`config.mk`:
```
export PLATFORM = asap7
export DESIGN_NAME = fp_itof
export DESIGN_NICKNAME = d
export VERILOG_FILES = /design/src/rtl/fp_itof_pkg.sv /design/src/rtl/fp_lzc32.sv /design/src/rtl/fp_itof.sv
export SDC_FILE = /design/constraint.sdc
export NUM_CORES = 1
export LEC_CHECK = 0
export BUFFER_PORTS_ARGS = -buffer_cell BUFx4_ASAP7_75t_R
export CORE_MARGIN = 0.5
export CORE_UTILIZATION = 60
export CORNER = BC
export CTS_CLUSTER_SIZE = 30
export DETAILED_ROUTE_END_ITERATION = 16
export GPL_ROUTABILITY_DRIVEN = 0
export PLACE_DENSITY = 0.82
export SLEW_MARGIN = 30
export SYNTH_ARGS = -nofsm -noshare
export SYNTH_HDL_FRONTEND = slang
export SYNTH_SLANG_ARGS = --single-unit
```
`constraint.sdc`:
```
# times in ps, capacitances in fF
create_clock -name clk -period 550 [get_ports clk]
set_input_delay 27.5 -clock clk [delete_from_list [all_inputs] [get_ports clk]]
set_output_delay 27.5 -clock clk [all_outputs]
set_load 2 [all_outputs]
```
`src/rtl/fp_itof_pkg.sv`:
```
// Shared fp32 field widths, the packed fp32 type and the integer-to-float stage payloads.
package fp_itof_pkg;

    localparam int FP_DATA_W = 32;
    localparam int FP_EXP_W  = 8;
    localparam int FP_MANT_W = 23;
    localparam int FP_BIAS   = 127;

    typedef struct packed {
        logic        sign;
        logic [7:0]  exp;
        logic [22:0] mant;
    } fp32_t;

    localparam fp32_t FP32_POS_ZERO = '0;

    typedef struct packed {
        logic        sign;
        logic        zero;
        logic [31:0] mag;
    } itof_s1_t;

    // The leading one is implicit after normalization, so only bits below it are kept.
    typedef struct packed {
        logic        sign;
        logic        zero;
        logic [30:0] norm;
        logic [7:0]  exp;
    } itof_s2_t;

endpackage

```
`src/rtl/fp_lzc32.sv`:
```
// Combinational 32-bit leading-zero counter with an all-zero flag.
module fp_lzc32 (
    input  logic [31:0] val,
    output logic [5:0]  cnt,
    output logic        all_zero
);

    // Later iterations win, so the highest set bit decides the count.
    always_comb begin
        cnt = 6'd0;
        for (int i = 0; i < 32; i++) begin
            if (val[i]) cnt = 6'(31 - i);
        end
    end

    assign all_zero = (val == 32'd0);

endmodule

```
`src/rtl/fp_itof.sv`:
```
// Three-stage signed/unsigned int32 to fp32 converter, round-to-nearest-even, with
// valid/ready flow control and bubble collapse at every stage.
module fp_itof
    import fp_itof_pkg::*;
#(
    parameter int DATA_WIDTH = FP_DATA_W,
    parameter int EXP_WIDTH  = FP_EXP_W,
    parameter int MANT_WIDTH = FP_MANT_W,
    parameter int BIAS       = FP_BIAS
) (
    input  logic                  clk,
    input  logic                  rst,
    input  logic                  in_valid,
    output logic                  in_ready,
    input  logic [DATA_WIDTH-1:0] int_in,
    input  logic                  is_unsigned,
    output logic                  out_valid,
    input  logic                  out_ready,
    output logic [DATA_WIDTH-1:0] float_result,
    output logic                  inexact
);

    if (DATA_WIDTH != 32 || EXP_WIDTH != 8 || MANT_WIDTH != 23) begin : g_bad_cfg
        $fatal(1, "fp_itof supports only 32-bit operands with an 8/23 fp32 layout");
    end

    logic     v1, v2, v3;
    logic     rdy1, rdy2, rdy3;
    itof_s1_t s1_d, s1_q;
    itof_s2_t s2_d, s2_q;
    fp32_t    res_d, res_q;
    logic     inx_d, inx_q;
    logic [5:0] lzc;
    logic       lz_zero;

    // An empty stage always loads, so a bubble is absorbed even under a stall.
    assign rdy3     = !v3 || out_ready;
    assign rdy2     = !v2 || rdy3;
    assign rdy1     = !v1 || rdy2;
    assign in_ready = rdy1;

    // S1: sign and magnitude; 0x80000000 negates to itself, which reads as 2^31.
    always_comb begin
        s1_d      = '0;
        s1_d.sign = !is_unsigned && int_in[31];
        s1_d.mag  = s1_d.sign ? (~int_in + 32'd1) : int_in;
        s1_d.zero = (int_in == '0);
    end

    fp_lzc32 u_lzc (
        .val      (s1_q.mag),
        .cnt      (lzc),
        .all_zero (lz_zero)
    );

    // S2: normalize so the leading one lands in bit 31.
    always_comb begin
        s2_d      = '0;
        s2_d.sign = s1_q.sign;
        s2_d.zero = s1_q.zero;
        s2_d.norm = 31'(s1_q.mag << lzc);
        s2_d.exp  = lz_zero ? 8'd0 : 8'(BIAS + 31) - {2'b00, lzc};
    end

    // S3: round to nearest even; a mantissa carry only bumps the exponent (max 159).
    logic [22:0] mant;
    logic        guard, sticky, rnd_up;
    logic [23:0] mant_rnd;

    always_comb begin
        mant     = s2_q.norm[30:8];
        guard    = s2_q.norm[7];
        sticky   = |s2_q.norm[6:0];
        rnd_up   = guard && (sticky || mant[0]);
        mant_rnd = {1'b0, mant} + {23'd0, rnd_up};
        res_d.sign = s2_q.sign;
        res_d.exp  = s2_q.exp + {7'd0, mant_rnd[23]};
        res_d.mant = mant_rnd[22:0];
        inx_d      = guard || sticky;
        if (s2_q.zero) begin
            res_d = FP32_POS_ZERO;
            inx_d = 1'b0;
        end
    end

    always_ff @(posedge clk or negedge rst) begin
        if (!rst) begin
            v1    <= 1'b0;
            v2    <= 1'b0;
            v3    <= 1'b0;
            s1_q  <= '0;
            s2_q  <= '0;
            res_q <= '0;
            inx_q <= 1'b0;
        end else begin
            if (rdy1) v1 <= in_valid;
            if (rdy1 && in_valid) s1_q <= s1_d;
            if (rdy2) v2 <= v1;
            if (rdy2 && v1) s2_q <= s2_d;
            if (rdy3) v3 <= v2;
            if (rdy3 && v2) begin
                res_q <= res_d;
                inx_q <= inx_d;
            end
        end
    end

    assign out_valid    = v3;
    assign float_result = res_q;
    assign inexact      = inx_q;

endmodule

```
# Yosys cells after proc, flatten, opt, wreduce, memory -nomap -nowiden
# Cells that the tools add are included.
# op_classes
n_shift	1
n_addsub	4
muxes	36
bitwise	1
reduce_logical	17
# op_table
cell	count
2-to-1 mux 5 bit	32
zero test 32 bit	2
2-to-1 mux 32 bit	2
adder 32 x 1 -> 32 bit (second input constant)	1
inverter 32 bit	1
<< shifter 32 x 6 -> 31 bit	1
adder 23 x 1 -> 24 bit	1
adder 8 x 1 -> 8 bit	1
2-to-1 mux 8 bit	1
subtractor 8 x 6 -> 8 bit (first input constant)	1
OR reduction 7 bit	1
logical AND 1 bit	5
logical OR 1 bit	5
zero test 1 bit	4
2-to-1 mux 1 bit	1
# totals
elab_cells	73
in_bits	37
output_inout_bits	35
ff_bits	111

# Longest topological paths before layout
# Gate-level depths: netlist of run 1.
# depth
word_depth	34
ltp_mapped	13
mapped_depth_nobuf	10

# By module
# From an unflattened synthesis of run 1, not the netlist that was laid out.
# hier_totals
hier_cells	899
area_unflattened_um2	116.757
# by_module_without_submodules
mod	instances	area_each_um2	seq_area_each_um2	cells_per_inst
fp_itof	1	109.948	42.078	822
fp_lzc32	1	6.809	0.000	77

# Worst setup path before layout of run 1
# OpenSTA, ideal clock, no wires.
# synth_path
path_type	register to register
start	reg s2_q (netlist bit mant[3])
end	reg res_q (netlist bit float_result[30])
period_less_slack_ps	379.5
arrival_time_ps	374.2
n_path_buf	0
setup_ps	5.3
required_time_ps	544.7
slack_ps	170.5
stages_incl_launch_ff	11
cell_sequence	DFFASRHQNx1 OR5x1 OR5x1 OR5x1 OR4x2 OR3x2 OR4x2 OR3x2 OR2x2 XOR2x1 AO22x2
# synth_via
elab_chain_len	3
# synth_lines
item	line	source
start, declared	fp_itof.sv:30	itof_s2_t s2_d, s2_q;
start signal, assigned	fp_itof.sv:92	s2_q <= '0;
start signal, assigned	fp_itof.sv:99	if (rdy2 && v1) s2_q <= s2_d;
adder 23 x 1 -> 24 bit	fp_itof.sv:75	mant_rnd = {1'b0, mant} + {23'd0, rnd_up};
adder 8 x 1 -> 8 bit	fp_itof.sv:77	res_d.exp = s2_q.exp + {7'd0, mant_rnd[23]};
2-to-1 mux 32 bit	fp_itof.sv:80	if (s2_q.zero) begin
end signal, assigned	fp_itof.sv:102	res_q <= res_d;
end, declared	fp_itof.sv:31	fp32_t res_d, res_q;
# Every way passes these cells.
# A chain may end at the register's enable or synchronous reset.

# Worst setup path in the final report of run 1
# layout_path
start	reg s2_q (netlist bit guard)
end	reg res_q (netlist bit float_result[30])
# layout_via
elab_chain_len	4
# layout_lines
item	line	source
logical AND 1 bit	fp_itof.sv:74	rnd_up = guard && (sticky || mant[0]);
adder 23 x 1 -> 24 bit	fp_itof.sv:75	
adder 8 x 1 -> 8 bit	fp_itof.sv:77	
2-to-1 mux 32 bit	fp_itof.sv:80	
# Every way passes these cells.

==> summary.md, run 1 <==
The number of warnings issued by yosys was 1. In this run the critical register-to-register path is captured at float_result[30]$_DFFE_PN0P_. The sequential cell area was 41.7 sq um; the sequential element share of the synthesized area was 35.1%. The tools report the level count of the clock H-tree as 3. Number of cells on the worst reg-to-reg path: 10. STA puts the critical path data required time at 598 ps.

Largest driver fanout on the critical path: 6. Along the worst hold path, the cell count comes to 3. The final setup violation count came out at 0. Clock-pin slew was measured on the worst setup and hold paths at 25 ps.

The first global-routing pass estimated 3750 um of wire. The internal power of the cells totals 0.763 mW. The tools report the worst-case hold path end point as s1_q[0]$_DFFE_PN0P_. Across every metal layer, demand over resource in global routing totals 12.5%. In this run, post-CTS repair resized a total of 0 instances.

The worst-skew pair later-pin latency is 52 ps. The hold violation total from the final report was 0; the number of placed I/O pins was 72. In this run the critical register-to-register path is launched from guard$_DFFE_PN0P_.

Setup slack on the worst reg-to-reg path comes out at 149 ps. The setup skew after layout is 3.95 ps. For this run, the post-layout net count is 1072. Peak supply drop: 2.28 mV. The cell sitting at the root of the clock tree is a BUFx4.

The total leakage power is 69.2 nW. The tools report the final number of max-transition violations as 0. TritonCTS built the clock tree. The data arrival time at the worst-slack endpoint was 449 ps; the area growth from synthesis to final layout was 12.3%. The routed length per instance is 2.04 um, and the starting density of the core is 61.8%. The run gives 38.1% as the relative slew slack.

Setup repair after global routing left no endpoint under its margin. The run gives 3.69 ps as the worst hold margin. The die boundary height works out to 15.1 um.

Count of filler cells inserted in the layout: 1035. Across the run, the number of max-cap violations was 0. The wire length on M4 was 193 um; the wire length on M2 was 861 um. For the via total after detailed routing, the log shows 8943. The cell count after synthesis came out at 888.

The adder-cell share of the synthesized area was 0%; the power share of the sequential group was 38.0%. The post-detailed-placement cell area came out at 130 sq um. Static timing analysis puts the maximum clock frequency at 2500 MHz.

Of the total synthesized cell area, the portion taken by XOR and XNOR cells is 4.60%. The pin count of the biggest net entering global routing is 111, and the share of cells above drive strength 1 is 30.2%. By area, the combinational part of the netlist is dominated by compound AO/OA/AOI/OAI gates. The run gives 48.5% as the power share of the combinational group. The average instance area after synthesis was 0.134 sq um; the fraction of the mapped netlist area in compound gates was 30.9%. After Yosys synthesis, and, or, nand and nor cells account for 22.3% of the synthesized area.

For this design the ratio of total power to cell area is 9400 nW/um^2. The startpoint identified for the worst hold timing path is int_in[0]. The worst hold path belongs to the class in -> reg.

The sum of overflow across all layers after global routing was 0. In this run the horizontal extent of the chip is 15.1 um. 0 antenna diodes ended up in the layout. The clock power share came out at 13.5%.

The actual transition at the worst max-transition pin was 198 ps; the sum of net half-perimeters after detailed placement was 1770 um. Critical path startpoint category: a flip-flop. The flow ran to the end, and the final reports show no timing, DRC or antenna violations. In this run, CTS created clock tree buffers numbering 9.

The core region is 193 sq um. Of the total power, the share spent switching nets is 39.2%. The net switching power is 0.492 mW, and the die outline area is 227 sq um.

The number of register bits inferred by synthesis came out at 110. The tools report the total wire length after detailed routing as 2330 um. The share of synthesized registers carrying an async set or reset is 100%, and the time the final worst path needs with I/O delays and setup is 401 ps. For this design, the sink count on the clock tree is 110. The number of unique standard cell types used by synthesis is 41, and the count of antenna-violating nets left after detailed routing is 0. The cell area after technology mapping is 119 sq um, and the number of remaining DRC errors is 0. The first detailed-routing pass took 5 iterations.

The cell area after layout was 134 sq um. The count of buffers inserted at the top-level ports is 71, and the number of global-route vias before repair is 7842. After the first detailed-routing iteration, the DRC count stood at 288. Total length of routed M3 wires: 1230 um. The footprint of the multi-input gates was 68.7 sq um. After detailed routing, the number of vias per cell comes to 7.83. The number of rows in the core area is 51. Of the available clock period, the critical path in the final layout requires 72.8%. The maximum clock insertion buffer count was 2.

The setup path with the least slack is of type reg -> reg. STA classifies the critical path endpoint as a flip-flop. Adding up every negative setup slack in the final design gives 0 ps. For this run, the leading register cell type out of synthesis is DFFASRHQNx1.
==> kinds of logic after synthesis <==
group                  Yosys count
AND/OR/NAND/NOR                285
flip-flops                     110
buffers and inverters          150
other                            1
AO/OA/AOI/OAI                  308
XOR/XNOR                        34
==> what timing repair did <==
item                                    in CTS  in global routing
setup buffers                                0                  0
hold buffers                                 6                  3
endpoints found under the setup margin       0                  0
endpoints found under the hold margin        5                 21
==> metrics by stage <==
step / instances / util, % / worst slack (ps) / power, mW
2_1_floorplan: 997 / - / 171 / 0.961
3_3_place_gp: 1113 / 67.4 / 160 / 1.08
3_5_place_dp: 1115 / 67.7 / 156 / 1.09
4_1_cts: 1137 / 68.9 / 151 / 1.25
5_1_grt: 1142 / 69.3 / 141 / 1.30
6_report: 1142 / 69.3 / 149 / 1.26
==> registers in the layout (all words and copies together), names as in the netlist <==
signal / flops
v2: 1
mant: 23
out_valid: 1
guard: 1
s1_q: 34
float_result: 32
s2_q: 16
v1: 1
inexact: 1
==> worst max-delay path, stage by stage, from the launching register on <==
cell and delay (ps):
DFFASRHQNx1 57, OR5x1 44, OR5x1 46, OR5x1 48
OR4x2 42, OR3x2 32, OR4x2 37, OR3x2 29
OR2x2 20, XOR2x1 17, AO22x2 19
==> cells in the mapped netlist, types with 23 or more instances <==
library cell	n	area (sq um)
NOR2x1	24	2.10
OR3x1	42	3.67
AND4x1	23	2.35
AND3x1	38	3.32
OA211x2	42	4.90
AO21x1	58	5.07
NAND2x1	70	6.12
DFFASRHQNx1	110	41.7
AO32x1	31	3.62
AND2x2	31	2.71
BUFx2	65	4.74
OAI21x1	27	3.15
INVx1	85	3.72
OA21x2	56	5.72
==> cell type report <==
class / instances / share of cell area (%)
Clock buffer: 10 / 0.863
Sequential cell: 110 / 31.2
Tie cell: 110 / 3.60
Clock inverter: 6 / 0.579
Multi-Input combinational cell: 627 / 51.5
Tap cell: 102 / 2.23
Timing Repair Buffer: 92 / 7.23
Inverter: 85 / 2.78
==> worst max path at each step <==
stage,end,cells past startpoint,startpoint
finish,float_result[30]$_DFFE_PN0P_,10,guard$_DFFE_PN0P_
global route,float_result[30]$_DFFE_PN0P_,10,guard$_DFFE_PN0P_
CTS,float_result[30]$_DFFE_PN0P_,10,guard$_DFFE_PN0P_
detailed placement,float_result[30]$_DFFE_PN0P_,10,guard$_DFFE_PN0P_
global placement,float_result[30]$_DFFE_PN0P_,10,mant[3]$_DFFE_PN0P_
floorplan,float_result[30]$_DFFE_PN0P_,10,mant[3]$_DFFE_PN0P_
==> placed cells by master (no fill, tap or decap), types with 3 or more instances in the layout <==
cell type    synthesis  final
AND2x2              31     31
AND3x1              38     38
AND4x1              23     23
AO211x2              7      7
AO21x1              58     58
AO221x1             15     15
AO22x1              15     15
AO32x1              31     31
AOI211x1            19     19
AOI21x1             19     19
BUFx2               65      9
BUFx3                0      8
BUFx4                0     80
DFFASRHQNx1        110    110
INVx1               85     85
INVx5                0      3
NAND2x1             70     70
NAND3x1              3      3
NOR2x1              24     24
OA211x2             42     42
OA21x2              56     56
OAI21x1             27     27
OAI22x1              9      9
OR2x2               16     16
OR2x4                4      4
OR3x1               42     42
OR3x4                5      5
OR4x1               12     12
OR5x1               10     10
TIEHIx1              1    110
XNOR2x2             15     15
XOR2x2              18     18
==> power groups by stage <==
stage               registers, mW  logic (mW)  clock network (mW)
floorplan                   0.462       0.499                   0
global placement            0.485       0.595                   0
detailed placement          0.487       0.602                   0
CTS                         0.478       0.604               0.170
global route                0.485       0.633               0.179
finish                      0.477       0.609               0.169
==> per-layer routing <==
| metal | part of all wire [%] | global-route usage, % |
|---|---|---|
| M2 | 37 | 29.8 |
| M3 | 53 | 26.2 |
| M4 | 8.3 | 1.62 |
| M5 | 2.0 | 2.86 |
| M6 | 0 | 0 |
| M7 | 0 | 0 |
Power figures use the tool's default switching activity.
==> run 2: changes to the inputs <==
CORE_UTILIZATION = 55   (was 60)
PLACE_DENSITY = 0.79   (was 0.82)
clock period = 350 ps   (was 550 ps; I/O delays follow)
==> run 2 against run 1 <==
Net effect: critical path depth stayed put; power is 61% higher; hold slack worse by 1.6 ps; global-route usage is 0.73 points lower; maximum frequency is 17% higher; clock-buffer cell count is 1 higher; utilization is 4.2 points lower; non-clock buffer count is 64 higher; highest routed layer unchanged.
==> summary.md, run 2 (same netlist as run 1, synthesis figures left out) <==
The run gives 2920 MHz (was 2500 MHz) as the achievable clock frequency. The routed length per instance works out to 1.95 um (was 2.04 um). The worst-skew pair later-pin latency came out at 53 ps (was 52 ps). The total power per unit cell area is 14500 nW/um^2 (was 9400 nW/um^2).

Cell repeated most along the worst path: OR5x1 (unchanged). The final number of max-transition violations came out at 0 (unchanged). The starting density of the core came out at 55.7% (was 61.8%). The tools report the core occupancy in the finished layout as 65.1% (was 69.3%). The clock-pin transition on the worst setup and hold timing paths is 26 ps (was 25 ps), and the pin count of the biggest net entering global routing is 111 (unchanged).

The sink count of the clock tree was 110 (unchanged). The total wire length after detailed routing is 2370 um (was 2330 um). Worst-path cell chain: OR5x1 > OR5x1 > OR5x1 > OR4x2 > OR3x2 > OR4x2 > OR3x2 > OR2x2 > XOR2x1 > AO22x2 (unchanged). The count of buffers inserted at the top-level ports was 71 (unchanged); the final setup violation count was 0 (unchanged). The tools report the number of rows in the core area as 54 (was 51).

The first-pass GRT wire length was 3820 um (was 3750 um). The cell at the root of the clock tree is BUFx4 (unchanged). For the number of global-route vias before repair, the log shows 7952 (was 7842). Count of TritonRoute iterations in the first routing pass: 4 (was 5). The register containing the most flip-flops in the final layout was s1_q (unchanged). The share of cells above drive strength 1 is 34.2% (was 30.2%), and the horizontal extent of the die is 15.7 um (was 15.1 um).

The actual transition at the worst max-transition pin is 113 ps (was 198 ps). For the number of antenna diodes, the log shows 0 (unchanged). For the violation count after the first detailed-route iteration, the log shows 295 (was 288). The type of element capturing the critical path is a flip-flop (unchanged).

The flip-flop count of the largest register, all copies and words added was 34 (unchanged); the biggest cell delay along the critical path was 47 ps (was 57 ps). Required time reported for the critical path endpoint: 400 ps (was 598 ps). Count of filler cells inserted in the layout: 1107 (was 1035).

The final worst-path cycle share works out to 97.9% (was 72.8%). Setup repair after global routing could not meet its margin everywhere. The time the final worst path needs with I/O delays and setup is 343 ps (was 401 ps). The number of max-capacitance violations reported is 0 (unchanged), and the count of antenna-violating nets left after detailed routing is 0 (unchanged). Number of standard cells in the layout, taps in and fillers out: 1212 (was 1142). Setup skew after layout: 5.41 ps (was 3.95 ps).

The critical-path cell with the highest stage delay is DFFASRHQNx1 (unchanged). Relative slew slack: 64.6% (was 38.1%). The largest driver fanout on the critical path works out to 6 (unchanged). The post-detailed-placement cell area is 133 sq um (was 130 sq um).

Category of the most critical setup path: reg -> reg (unchanged). Die outline area: 247 sq um (was 227 sq um). The area growth from synthesis to final layout is 16.9% (was 12.3%).

The total leakage power came out at 74.4 nW (was 69.2 nW). For the global-route total usage across every layer, the log shows 11.7% (was 12.5%). The per-cell via count in the routed design came out at 7.58 (was 7.83). The tools report the sum of net half-perimeters after detailed placement as 1810 um (was 1770 um).

The run finished with clean final reports. Critical path startpoint category: a flip-flop (unchanged). The number of clock buffers inserted by TritonCTS is 9 (unchanged). The cell area after layout came out at 139 sq um (was 134 sq um). TritonCTS built the clock tree. Class of the most critical hold timing path: in -> reg (unchanged).

Commonest cells after routing, fill and taps aside: DFFASRHQNx1 (110), TIEHIx1 (110), INVx1 (85) (unchanged). The logs give 0 (unchanged) for the hold violation total from the final report and 213 sq um (was 193 sq um) for the standard cell core area. The peak supply drop is 3.75 mV (was 2.28 mV). The data arrival time at the worst-slack endpoint is 392 ps (was 449 ps).

The maximum clock insertion buffer count is 2 (unchanged), and the cell count after placement is 1155 (was 1115). The via total after detailed routing came out at 9190 (was 8943). For the count of cells resized by post-cts repair, the log shows 0 (unchanged).

The run gives 0 (unchanged) as the number of remaining DRC errors. For the number of placed I/O pins, the log shows 72 (unchanged). The logs give 3 (unchanged) for the level count of the clock H-tree and 1136 (was 1072) for the count of nets after finishing. The sum of overflow across all layers after global routing is 0 (unchanged). The die boundary height was 15.7 um (was 15.1 um).
## run 2: cell count changes in the layout (fill, tap and decap cells not counted), sizes merged
| cell | before | now |
|---|---|---|
| INV | 90 | 89 |
| BUF | 102 | 167 |
## run 2: final timing paths
check,start,end,slack [ps],depth (start not counted)
worst max-delay path,mant[1]$_DFFE_PN0P_,float_result[30]$_DFFE_PN0P_,7,10
worst min-delay path,int_in[8],s1_q[8]$_DFFE_PN0P_,2,3
worst max register to register,mant[1]$_DFFE_PN0P_,float_result[30]$_DFFE_PN0P_,7,10
worst min register to register,float_result[31]$_DFFE_PN0P_,float_result[31]$_DFFE_PN0P_,39,1
max in group asynchronous,rst,s1_q[10]$_DFFE_PN0P_,237,7
min in group asynchronous,rst,float_result[6]$_DFFE_PN0P_,6,5
## run 2: through the flow
step / power [mW] / hold slack [ps] / setup WS (ps) / setup TNS (ps)
finish: 2.02 / 2.07 / 7.34 / 0
global route: 2.08 / 0.0984 / -0.174 / -0.174
global placement: 1.73 / 38.2 / 4.43 / 0
CTS: 2.01 / 0.0411 / 3.80 / 0
floorplan: 1.51 / 0.597 / -18.0 / -21.8
detailed placement: 1.73 / 38.4 / 0.699 / 0
## run 2: final cells by class
cell class	count	area, sq um	area share (%)
Multi-Input combinational cell	627	68.7	49.4
Sequential cell	110	41.7	30.0
Timing Repair Buffer	156	14.9	10.7
Tie cell	110	4.81	3.46
Inverter	85	3.72	2.67
Tap cell	108	3.15	2.27
Clock buffer	11	1.33	0.954
Clock inverter	5	0.714	0.514
## run 2: repair_timing
item                                    in CTS  in global routing
endpoints found under the hold margin       24                 65
setup buffers                                2                  1
hold buffers                                27                  9
endpoints found under the setup margin       1                  1
pin swaps                                    3                  2
## run 2: critical path: cells and delay by family (launching register included)
| kind | cells | cell delay [ps] |
|---|---|---|
| xor+xnor | 1 | 18 |
| simple gates | 8 | 255 |
| compound gates | 1 | 19 |
| flops | 1 | 47 |
## run 2: routing by layer
| metal | share of wire [%] | global-route usage [%] | vias to the layer above | wire length (um) |
|---|---|---|---|---|
| M5 | 1.4 | 1.95 | 0 | 34 |
| M6 | 0 | 0 | 0 | 0 |
| M3 | 53 | 25.0 | 530 | 1240 |
| M1 | - | - | 3536 | - |
| M2 | 37 | 28.0 | 5077 | 882 |
| M7 | 0 | 0 | - | 0 |
| M4 | 8.7 | 1.91 | 47 | 206 |
## run 2: power by group
group,switching [mW],internal (mW)
logic,0.491,0.523
clock network,0.170,0.107
registers,0.120,0.606
==> run 3: changes to the inputs <==
CELL_PAD_IN_SITES_DETAIL_PLACEMENT = 0   (was default)
CELL_PAD_IN_SITES_GLOBAL_PLACEMENT = 1   (was default)
CORE_UTILIZATION = 44   (was 55)
PLACE_DENSITY = default   (was 0.79)
PLACE_DENSITY_LB_ADDON = 0.1   (was default)
==> run 3 against run 2 <==
Net effect: combinational power is essentially flat; hold slack better by 0.12 ps; sequential share of layout area is 0.41 points lower; final area grew 1.4%; worst setup slack improved by 4.5 ps; clock-buffer cell count is 1 lower; largest power group unchanged; highest routed layer unchanged.
==> summary.md, run 3 (same netlist as run 1, synthesis figures left out) <==
The number of clock buffers inserted by TritonCTS is 9 (unchanged), and the total power per unit cell area is 14400 nW/um^2 (was 14500 nW/um^2). The required time reported for the critical path endpoint came out at 400 ps (about the same). Class of the most critical hold timing path: in -> reg (unchanged). The tools report the cell at the root of the clock tree as BUFx4 (unchanged). The count of nets after finishing is 1148 (was 1136). Flip-flop count of the largest register, all copies and words added: 34 (unchanged).

The category of the most critical setup path was reg -> reg (unchanged). The number of placed I/O pins was 72 (unchanged). The count of buffers inserted at the top-level ports is 71 (unchanged), and the final setup violation count is 0 (unchanged). The run gives 2040 um (was 1810 um) as the sum of net half-perimeters after detailed placement. The critical path startpoint category was a flip-flop (unchanged). The die boundary height was 17.4 um (was 15.7 um); the routed length per instance was 2.13 um (was 1.95 um).

The number of max-capacitance violations reported is 0 (unchanged). The data arrival time at the worst-slack endpoint is 388 ps (was 392 ps). The worst setup timing slack at the placement stage is -3.36 ps (was 0.699 ps).

The logs give 60 (was 54) for the number of rows in the core area and 1236 (was 1212) for the number of standard cells in the layout, taps in and fillers out. The run gives 64.8% (was 64.6%) as the relative slew slack. Worst-path cell chain: OR5x1 > OR5x1 > OR5x1 > OR4x2 > OR3x2 > OR4x2 > OR3x2 > OR2x2 > XOR2x1 > AO22x2 (unchanged). Most used routing layer: M2 (unchanged). The tools report the hold violation total from the final report as 0 (unchanged). Commonest cells after routing, fill and taps aside: DFFASRHQNx1 (110), TIEHIx1 (110), INVx1 (85) (unchanged).

Setup repair after global routing left no endpoint under its margin. For the worst-skew pair later-pin latency, the log shows 54 ps (was 53 ps). The peak supply drop was 5.91 mV (was 3.75 mV); the via total after detailed routing was 9080 (was 9190).

The total wire length after detailed routing was 2630 um (was 2370 um). The actual transition at the worst max-transition pin is 113 ps (about the same), and the sum of overflow across all layers after global routing is 0 (unchanged). Standard cell core area: 265 sq um (was 213 sq um). The run finished with clean final reports.

The area growth from synthesis to final layout works out to 18.5% (was 16.9%). Critical-path cell with the highest stage delay: DFFASRHQNx1 (unchanged). Biggest cell delay along the critical path: 46 ps (was 47 ps).

The run gives 0 (unchanged) as the number of antenna diodes. The number of global-route vias before repair was 7987 (was 7952); the setup skew after layout was 5.93 ps (was 5.41 ps). The tools report the final number of max-transition violations as 0 (unchanged). The starting density of the core was 44.9% (was 55.7%). The violation count after the first detailed-route iteration was 273 (was 295).

The smallest setup slack after layout is 11.8 ps (was 7.34 ps), and the global routing usage on M3 is 22.1% (was 25.0%). The global-route total usage across every layer was 10.4% (was 11.7%). The tools report the first-pass GRT wire length as 4090 um (was 3820 um).

Clock-pin transition on the worst setup and hold timing paths: 27 ps (was 26 ps). For the count of antenna-violating nets left after detailed routing, the log shows 0 (unchanged). The global routing M4 resource utilization was 1.68% (was 1.91%); the per-cell via count in the routed design was 7.35 (was 7.58).

TritonCTS built the clock tree. The worst hold margin was 2.19 ps (was 2.07 ps). The time the final worst path needs with I/O delays and setup is 338 ps (was 343 ps). The global-route track usage on M2 was 24.9% (was 28.0%); the maximum clock insertion buffer count was 2 (unchanged). The register containing the most flip-flops in the final layout is s1_q (unchanged). The share of cells above drive strength 1 was 34.9% (was 34.2%); the pin count of the biggest net entering global routing was 99 (was 111). The tools report the achievable clock frequency as 2960 MHz (was 2920 MHz).

The die outline area is 304 sq um (was 247 sq um), and the sink count of the clock tree is 110 (unchanged). The cell count after placement is 1171 (was 1155). The cell repeated most along the worst path is OR5x1 (unchanged).

Type of element capturing the critical path: a flip-flop (unchanged). For the count of filler cells inserted in the layout, the log shows 1498 (was 1107). The count of TritonRoute iterations in the first routing pass was 4 (unchanged).

The final worst-path cycle share works out to 96.6% (was 97.9%). The number of remaining DRC errors came out at 0 (unchanged). The horizontal extent of the die was 17.4 um (was 15.7 um); the total leakage power was 75.2 nW (was 74.4 nW). The largest driver fanout on the critical path was 6 (unchanged); the level count of the clock H-tree was 3 (unchanged).
[run 3: cell count changes in the layout (fill, tap and decap cells not counted)]
cell and delta:
BUFx3 +5, BUFx2 +7, INVx5 -2, BUFx12 -1
CKINVDCx6p67 +3, CKINVDCx5p33 +1, CKINVDCx8 -1
[run 3: path summary, 6_finish.rpt]
kind / depth (start not counted) / slack (ps) / startpoint / to
hold / removal: 4 / 2 / int_in[31] / s1_q[31]$_DFFE_PN0P_
setup reg to reg: 10 / 12 / guard$_DFFE_PN0P_ / float_result[30]$_DFFE_PN0P_
max in group asynchronous: 6 / 255 / rst / s1_q[5]$_DFFE_PN0P_
hold reg to reg: 1 / 39 / float_result[31]$_DFFE_PN0P_ / float_result[31]$_DFFE_PN0P_
min in group asynchronous: 5 / 9 / rst / s1_q[15]$_DFFE_PN0P_
setup / recovery: 10 / 12 / guard$_DFFE_PN0P_ / float_result[30]$_DFFE_PN0P_
[run 3: final cells by class]
class                   instances  area (sq um)  share of cell area (%)
clock buffers                  10          1.09                   0.776
clock inverters                 6          1.56                    1.11
inverters                      85          3.72                    2.64
multi-input cells             627          68.7                    48.8
flip-flops and latches        110          41.7                    29.6
well taps                     120          3.50                    2.48
tie cells                     110          4.81                    3.41
repair buffers                168          15.8                    11.2
[run 3: through the flow]
| step | TNS (ps) | area [sq um] | util [%] | power [mW] |
|---|---|---|---|---|
| after floorplan | -21.8 | 124 | - | 1.51 |
| after global placement | -1.86 | 134 | 50.6 | 1.75 |
| after detailed placement | -3.36 | 134 | 50.6 | 1.75 |
| after CTS | 0 | 140 | 52.8 | 2.03 |
| after global routing | 0 | 141 | 53.2 | 2.10 |
| final | 0 | 141 | 53.2 | 2.03 |
[run 3: report_power, final]
part / total (mW) / leakage (nW) / switching, mW / internal (mW)
sequential: 0.724 / 12.8 / 0.117 / 0.606
combinational: 1.03 / 61.0 / 0.501 / 0.526
clock: 0.278 / 1.42 / 0.185 / 0.0934
total: 2.03 / 75.2 / 0.803 / 1.23
[run 3: per-layer routing]
metal / share of wire (%) / wire (um)
M7: 0 / 0
M6: 0 / 0
M5: 1.8 / 48
M4: 4.9 / 129
M3: 52 / 1370
M2: 41 / 1090
[run 3: what timing repair did]
action                     4_1_cts  5_1_grt
gates resized for setup          0        0
pin swaps                        7        1
setup endpoints to repair        1        1
setup buffers                    3        1
hold buffers                    40        3
hold endpoints to repair        43       22
[run 3: critical path: cells and delay by family, from the launching register on]
| kind | cells | cell delay, ps |
|---|---|---|
| simple gates | 8 | 250 |
| xor+xnor | 1 | 18 |
| compound gates | 1 | 19 |
| flops | 1 | 46 |
